## config.mk

```make
export PLATFORM = ihp-sg13g2
export DESIGN_NAME = cpu_core_mc_flat
export DESIGN_NICKNAME = d
export VERILOG_FILES = /design/src/rtl/cpu_core_mc_if.sv /design/src/rtl/cpu_core_mc.sv /design/src/flat_wrapper.sv
export SDC_FILE = /design/constraint.sdc
export NUM_CORES = 1
export LEC_CHECK = 0
export BUFFER_PORTS_ARGS = -buffer_cell sg13g2_buf_1
export CORE_ASPECT_RATIO = 2
export CORE_UTILIZATION = 55
export CTS_CLUSTER_DIAMETER = 30
export DETAILED_ROUTE_END_ITERATION = 10
export MAX_ROUTING_LAYER = Metal4
export PLACE_DENSITY = 0.76
export SLEW_MARGIN = 0
export SYNTH_ARGS = -nofsm -noshare
export SYNTH_HDL_FRONTEND = slang
export SYNTH_HIERARCHICAL = 1
export SYNTH_SLANG_ARGS = --single-unit
```

## constraint.sdc

```tcl
create_clock -name clk -period 4.4 [get_ports clk]
set_input_delay 0.88 -clock clk [delete_from_list [all_inputs] [get_ports clk]]
set_output_delay 0.88 -clock clk [all_outputs]
set_load 0.02 [all_outputs]
```

## src/rtl/cpu_core_mc_if.sv

```systemverilog
// Bus bundle for cpu_core_mc: instruction-memory read port and the OUT stream.
//   imem_addr  core -> mem   instruction address (= pc)
//   imem_data  mem  -> core  16-bit instruction word, combinational
//   out_data   core -> sink  OUT payload
//   out_valid  core -> sink  payload valid
//   out_ready  sink -> core  transfer accepted when valid & ready at a clk edge
interface cpu_core_mc_if #(
  parameter int DW  = 8,
  parameter int PCW = 4
);
  logic [PCW-1:0] imem_addr;
  logic [15:0]    imem_data;
  logic [DW-1:0]  out_data;
  logic           out_valid;
  logic           out_ready;

  modport master (
    output imem_addr,
    input  imem_data,
    output out_data,
    output out_valid,
    input  out_ready
  );

  modport slave (
    input  imem_addr,
    output imem_data,
    input  out_data,
    input  out_valid,
    output out_ready
  );
endinterface

```

## src/rtl/cpu_core_mc.sv

```systemverilog
// cpu_core_mc: parametrised multi-cycle CPU core (FETCH/EXEC/OUTW/HALT).
// 16-bit ISA: op=[15:12], rd=[11:8], rs=[7:4], imm=[7:0]; register index is
// the low RAW bits of the rd/rs field.
// Ports:
//   clk, rst            clock (rising), asynchronous active-high reset
//   bus (master)        imem read port + OUT valid/ready stream
//   halted              core stopped by HLT (only reset leaves)
//   flag_z, flag_c      zero and carry/borrow flags
//   dbg_sel, dbg_data   combinational register-file peek, no side effects

// One register-file entry; instantiated once per register.
module cpu_core_mc_reg #(
  parameter int DW = 8
) (
  input  logic          clk,
  input  logic          rst,
  input  logic          we,
  input  logic [DW-1:0] wd,
  output logic [DW-1:0] q
);
  always_ff @(posedge clk or posedge rst) begin
    if (rst)     q <= '0;
    else if (we) q <= wd;
  end
endmodule

module cpu_core_mc #(
  parameter int DW  = 8,
  parameter int RAW = 2,
  parameter int PCW = 4
) (
  input  logic           clk,
  input  logic           rst,
  cpu_core_mc_if.master  bus,
  output logic           halted,
  output logic           flag_z,
  output logic           flag_c,
  input  logic [RAW-1:0] dbg_sel,
  output logic [DW-1:0]  dbg_data
);
  localparam int NREG = 1 << RAW;

  typedef enum logic [1:0] {S_FETCH, S_EXEC, S_OUTW, S_HALT} state_t;

  typedef struct packed {
    logic [3:0]     op;
    logic [RAW-1:0] rd;
    logic [RAW-1:0] rs;
    logic [7:0]     imm;
  } dec_t;

  state_t state, state_nx;
  logic [PCW-1:0] pc, pc_nx, pc_inc, jmp_tgt;
  logic [15:0]    ir;
  dec_t           dec;
  logic           z, c, z_nx, c_nx;
  logic           ov, ov_nx;
  logic [DW-1:0]  od, od_nx;
  logic           ir_ld;

  // register file, one slice per entry
  logic [NREG-1:0][DW-1:0] rf;
  logic [NREG-1:0]         rf_we_vec;
  logic                    rf_we;
  logic [DW-1:0]           rf_wd;

  genvar gi;
  generate
    for (gi = 0; gi < NREG; gi++) begin : g_rf
      assign rf_we_vec[gi] = rf_we && (dec.rd == RAW'(gi));
      cpu_core_mc_reg #(.DW(DW)) u_reg (
        .clk (clk),
        .rst (rst),
        .we  (rf_we_vec[gi]),
        .wd  (rf_wd),
        .q   (rf[gi])
      );
    end
  endgenerate

  // decode from the latched instruction
  always_comb begin
    dec.op  = ir[15:12];
    dec.rd  = ir[8 +: RAW];
    dec.rs  = ir[4 +: RAW];
    dec.imm = ir[7:0];
  end

  // rd/rs fields wider than RAW only contribute their low bits
  logic unused_ir;
  assign unused_ir = ^ir;

  logic [DW-1:0] rdv, rsv, imm_ext, res;
  logic [DW:0]   sum, diff;
  logic          flag_upd;

  assign rdv     = rf[dec.rd];
  assign rsv     = rf[dec.rs];
  // zero-extend or truncate imm to DW
  assign imm_ext = DW'(dec.imm);
  assign jmp_tgt = PCW'(dec.imm);
  assign sum     = {1'b0, rdv} + {1'b0, rsv};
  // borrow lands in the top bit of the unsigned difference
  assign diff    = {1'b0, rdv} - {1'b0, rsv};
  assign pc_inc  = pc + PCW'(1);

  // state register
  always_ff @(posedge clk or posedge rst) begin
    if (rst) state <= S_FETCH;
    else     state <= state_nx;
  end

  // next-state / datapath control
  always_comb begin
    state_nx = state;
    pc_nx    = pc;
    ir_ld    = 1'b0;
    rf_we    = 1'b0;
    rf_wd    = '0;
    res      = '0;
    flag_upd = 1'b0;
    z_nx     = z;
    c_nx     = c;
    ov_nx    = ov;
    od_nx    = od;
    case (state)
      S_FETCH: begin
        ir_ld    = 1'b1;
        state_nx = S_EXEC;
      end
      S_EXEC: begin
        state_nx = S_FETCH;
        pc_nx    = pc_inc;
        case (dec.op)
          4'h1: begin rf_we = 1'b1; rf_wd = imm_ext; end
          4'h2: begin res = sum[DW-1:0];  c_nx = sum[DW];  flag_upd = 1'b1; end
          4'h3: begin res = diff[DW-1:0]; c_nx = diff[DW]; flag_upd = 1'b1; end
          4'h4: begin res = rdv & rsv; flag_upd = 1'b1; end
          4'h5: begin res = rdv | rsv; flag_upd = 1'b1; end
          4'h6: begin res = rdv ^ rsv; flag_upd = 1'b1; end
          4'h7: begin rf_we = 1'b1; rf_wd = rsv; end
          4'h8: pc_nx = jmp_tgt;
          4'h9: if (z)  pc_nx = jmp_tgt;
          4'hA: if (!z) pc_nx = jmp_tgt;
          4'hB: begin
            // pc advances only once the payload is accepted
            od_nx    = rsv;
            ov_nx    = 1'b1;
            pc_nx    = pc;
            state_nx = S_OUTW;
          end
          4'hF: begin
            pc_nx    = pc;
            state_nx = S_HALT;
          end
          default: ;
        endcase
        if (flag_upd) begin
          rf_we = 1'b1;
          rf_wd = res;
          z_nx  = (res == '0);
        end
      end
      S_OUTW: begin
        if (ov && bus.out_ready) begin
          ov_nx    = 1'b0;
          pc_nx    = pc_inc;
          state_nx = S_FETCH;
        end
      end
      S_HALT: ;
      default: state_nx = S_FETCH;
    endcase
  end

  // datapath registers
  always_ff @(posedge clk or posedge rst) begin
    if (rst) begin
      pc <= '0;
      ir <= '0;
      z  <= 1'b0;
      c  <= 1'b0;
      ov <= 1'b0;
      od <= '0;
    end else begin
      pc <= pc_nx;
      if (ir_ld) ir <= bus.imem_data;
      z  <= z_nx;
      c  <= c_nx;
      ov <= ov_nx;
      od <= od_nx;
    end
  end

  assign bus.imem_addr = pc;
  assign bus.out_data  = od;
  assign bus.out_valid = ov;
  assign halted        = (state == S_HALT);
  assign flag_z        = z;
  assign flag_c        = c;
  assign dbg_data      = rf[dbg_sel];
endmodule
```

## src/flat_wrapper.sv

```systemverilog
// flat-port wrapper written by rule: the top's interface ports become plain ports
module cpu_core_mc_flat 
#(
  parameter int DW  = 8,
  parameter int RAW = 2,
  parameter int PCW = 4
)
  (clk, rst, halted, flag_z, flag_c, dbg_sel, dbg_data, bus_imem_addr, bus_imem_data, bus_out_data, bus_out_valid, bus_out_ready);
  cpu_core_mc_if #(.DW(DW), .PCW(PCW)) bus_i ();
  input  logic clk;
  input  logic rst;
  output logic halted;
  output logic flag_z;
  output logic flag_c;
  input  logic [RAW-1:0] dbg_sel;
  output logic [DW-1:0] dbg_data;
  output wire logic [$bits(bus_i.imem_addr)-1:0] bus_imem_addr;
  input wire logic [$bits(bus_i.imem_data)-1:0] bus_imem_data;
  output wire logic [$bits(bus_i.out_data)-1:0] bus_out_data;
  output wire logic [$bits(bus_i.out_valid)-1:0] bus_out_valid;
  input wire logic [$bits(bus_i.out_ready)-1:0] bus_out_ready;
  assign bus_imem_addr = bus_i.imem_addr;
  assign bus_i.imem_data = bus_imem_data;
  assign bus_out_data = bus_i.out_data;
  assign bus_out_valid = bus_i.out_valid;
  assign bus_i.out_ready = bus_out_ready;
  cpu_core_mc #(.DW(DW), .RAW(RAW), .PCW(PCW)) u_core (.clk(clk), .rst(rst), .bus(bus_i), .halted(halted), .flag_z(flag_z), .flag_c(flag_c), .dbg_sel(dbg_sel), .dbg_data(dbg_data));
endmodule
```

==> metrics.md <==
| Metric | Value |
|---|---|
| Slew Limit Headroom | `66.8%` |
| Initial core utilization | `56.1%` |
| Worst-Skew Late Latency | `0.30 ns` |
| Crit path capture type | `register` |
| Initial antenna violation count | `0` |
| Compound-cell area share of the yosys netlist | `10.4%` |
| Reg clk slew, reported paths | `0.03 ns` |
| Placement Cell Area | `7690 sq um` |
| Yosys cell types | `31` |
| Final setup vio count | `0` |
| Detailed Routing Iterations Pass 1 | `4` |
| Failing checks | `fanout limit` |
| Post-CTS Resized | `0` |
| Via density | `7.41` |
| H-tree Lvls | `4` |
| HP Class | `reg -> reg` |
| Internal power | `2.18 mW` |
| Xor/xnor cell area share of the yosys netlist | `2.80%` |
| Fin crit period | `2.70 ns` |
| Overflow after GRT | `0` |
| Overall power | `3.06 mW` |
| CTS Sinks | `63` |
| Final Slew Violations | `0` |
| Area growth, synth to finish | `8.48%` |
| Design area | `8450 sq um` |
| Seq/Total Area, Yosys | `39.6%` |
| Logic pwr share | `36.8%` |
| Max-fanout violation count | `1` |
| TritonCTS clock tree | `built` |
| Power share of the clock group | `24.3%` |
| Fillcell total | `709` |
| Largest family of logic cells by synthesized area | `multiplexers` |
| Mux share of post-synthesis cell area | `24.4%` |
| First-pass GRT wire length | `22000 microns` |
| Pleak | `391 nW` |
| P_sw | `884 uW` |
| Hold buffer count at CTS | `0` |
| Inst Count DP | `446` |
| Total CTS buffers | `17` |
| Drt wl/cell | `31.0 microns` |
| Register share of total power | `38.8%` |
| Root Driver | `buf_8` |
| Share of cells above drive strength 1 | `4.74%` |
| Die H | `203 microns` |
| CTS max path bufs | `2` |
| Top sig layer | `Metal4` |
| Metal2 Routed Length | `8020 microns` |
| Min setup slack post-route | `1.70 ns` |
| Max-capacitance violation count | `0` |
| P per Cell Area | `363 nW/um^2` |
| Port Buffers | `42` |
| Arr. time, crit path | `2.87 ns` |
| Drt drc | `0` |
| Die W | `119 microns` |
| Post-route ant nets | `0` |
| I/O pin cnt | `45` |
| Crit-path max FO | `8` |
| Fin util | `60.8%` |
| Vias in the first global route | `3196` |
| Worst setup SP type | `register` |
| Synth Warn # | `8` |
| Tap Count | `0` |
| Setup bufs post-CTS | `0` |
| Final Non-Filler Cells | `464` |
| Synthesized Nets | `433` |
| Largest net degree at the start of global routing | `17` |
| Mapped Cells | `412` |
| Clock Skew | `0.00847 ns` |
| Detailed-route via count | `3437` |
| Sw Share | `28.9%` |
| Setup tns final | `0 ns` |
| Slew @ Worst Pin | `0.833 ns` |
| Num rows | `44` |
| Peak supply drop | `2.70 mV` |
| Ant diodes | `0` |
| Die Area | `24200 sq um` |
| Routed length on Metal3 | `5120 microns` |
| Most common cell after layout, fill and taps aside | `buf_1` |
| Initial drt markers | `274` |
| Final hold slack | `0.295 ns` |
| RSZ-0062 raised after global routing | `no` |
| Syn Area/Cell | `18.9 sq um` |
| Post-synthesis simple-gate area fraction | `13.9%` |
| Final period util | `61.3%` |
| DP HPWL | `11300 microns` |
| Status | `complete, but fails checks` |
| Core region area | `13900 sq um` |
| Metal4 wire length | `1240 microns` |
| Worst slack, placed | `1.71 ns` |
| Netlist Area Pre-Place | `7790 sq um` |
| Fmax | `371 MHz` |
| GRT Util Overall | `11.6%` |
| Req. time, crit path | `4.57 ns` |
| WL final | `14400 microns` |
| Synthesized flop and latch total | `63` |
| Crit Path Category | `reg -> reg` |
| Most frequent cells in the layout | `buf_1 (67), dfrbpq_1 (63), mux2_1 (50)` |
| Nets | `486` |
| Final Wtd Congestion | `0.638` |
| Final hold vios | `0` |
==> power by group through the flow <==
stage	registers [mW]	logic (mW)	clock network [mW]
finish	1.19	1.13	0.746
global route	1.21	1.21	0.784
CTS	1.19	1.12	0.757
detailed placement	1.19	1.12	0
global placement	1.18	1.10	0
floorplan	1.15	1.01	0
==> worst max-delay path, cell delays in order, from the launching register on <==
cell and delay (ns):
dfrbpq_1 0.22, buf_1 0.34, mux4_1 0.36, nor2b_2 0.18, o21ai_1 0.11, a21o_1 0.16, a221oi_1 0.30, a221oi_1 0.17
o21ai_1 0.15, a21o_1 0.14, nand3_1 0.09, a21oi_1 0.20, mux2_1 0.14
==> cell usage after synthesis <==
library cell,instances,share of area (%)
dfrbpq_1,63,40
mux2_1,50,12
nor2_1,30,2.8
o21ai_1,26,3.0
mux4_1,24,12
a21oi_1,22,2.6
nand2_1,21,2.0
inv_1,19,1.3
a22oi_1,16,2.2
buf_1,16,1.5
xnor2_1,13,2.4
nor2b_1,12,1.4
nor3_1,12,1.4
and2_1,11,1.3
nand2b_1,10,1.2
a21o_1,8,1.3
or2_1,8,0.93
a221oi_1,7,1.3
buf_8,7,2.1
nor4_1,6,0.84
buf_16,5,2.9
buf_4,5,0.93
nand3_1,5,0.58
mux2_2,4,1.0
and3_1,3,0.49
nand4_1,3,0.42
xor2_1,2,0.37
nand3b_1,1,0.16
nor2b_2,1,0.16
or3_1,1,0.16
or4_1,1,0.19
==> registers in the layout, indices dropped and copies added (netlist names) <==
name	flops
u_core/flag_c	1
u_core/bus.out_data	8
u_core/state	2
u_core/bus.imem_addr	4
u_core/g_rf.u_reg/q	32
u_core/ir	14
u_core/flag_z	1
u_core/bus.out_valid	1
==> final cells by class <==
cell class	count	area, sq um	share of cell area (%)
multi-input combinational	297	4020	47.6
sequential	63	3090	36.5
clock buffer	17	749	8.87
timing repair buffer	67	486	5.76
inverter	19	103	1.22
clock inverter	1	5.44	0.0644
==> routing by layer <==
metal | global-route usage [%] | vias to the layer above
Metal1 | - | 1671
Metal2 | 24.3 | 1567
Metal3 | 10.3 | 199
Metal4 | 0.759 | 0
Metal5 | - | -
==> kinds of logic after synthesis <==
logic type | Yosys count
mux | 78
simple gates | 125
buf+inv | 52
flops | 63
xor+xnor | 15
compound gates | 79
==> path summary, 6_finish.rpt <==
kind / startpoint / to / slack [ns] / cells after the start
min in group asynchronous: rst / u_core/ir[5]$_DFFE_PP0P_ / 0.93 / 2
min reg2reg: u_core/bus.imem_addr[2]$_DFFE_PP0P_ / u_core/bus.imem_addr[2]$_DFFE_PP0P_ / 0.30 / 2
max: u_core/ir[4]$_DFFE_PP0P_ / u_core/g_rf[1].u_reg/q[7]$_DFFE_PP0P_ / 1.70 / 12
max reg2reg: u_core/ir[4]$_DFFE_PP0P_ / u_core/g_rf[1].u_reg/q[7]$_DFFE_PP0P_ / 1.70 / 12
max in group asynchronous: rst / u_core/bus.out_data[7]$_DFFE_PP0P_ / 2.87 / 4
min: u_core/bus.imem_addr[2]$_DFFE_PP0P_ / u_core/bus.imem_addr[2]$_DFFE_PP0P_ / 0.30 / 2
Note: power is estimated with default switching activity, not from simulation.
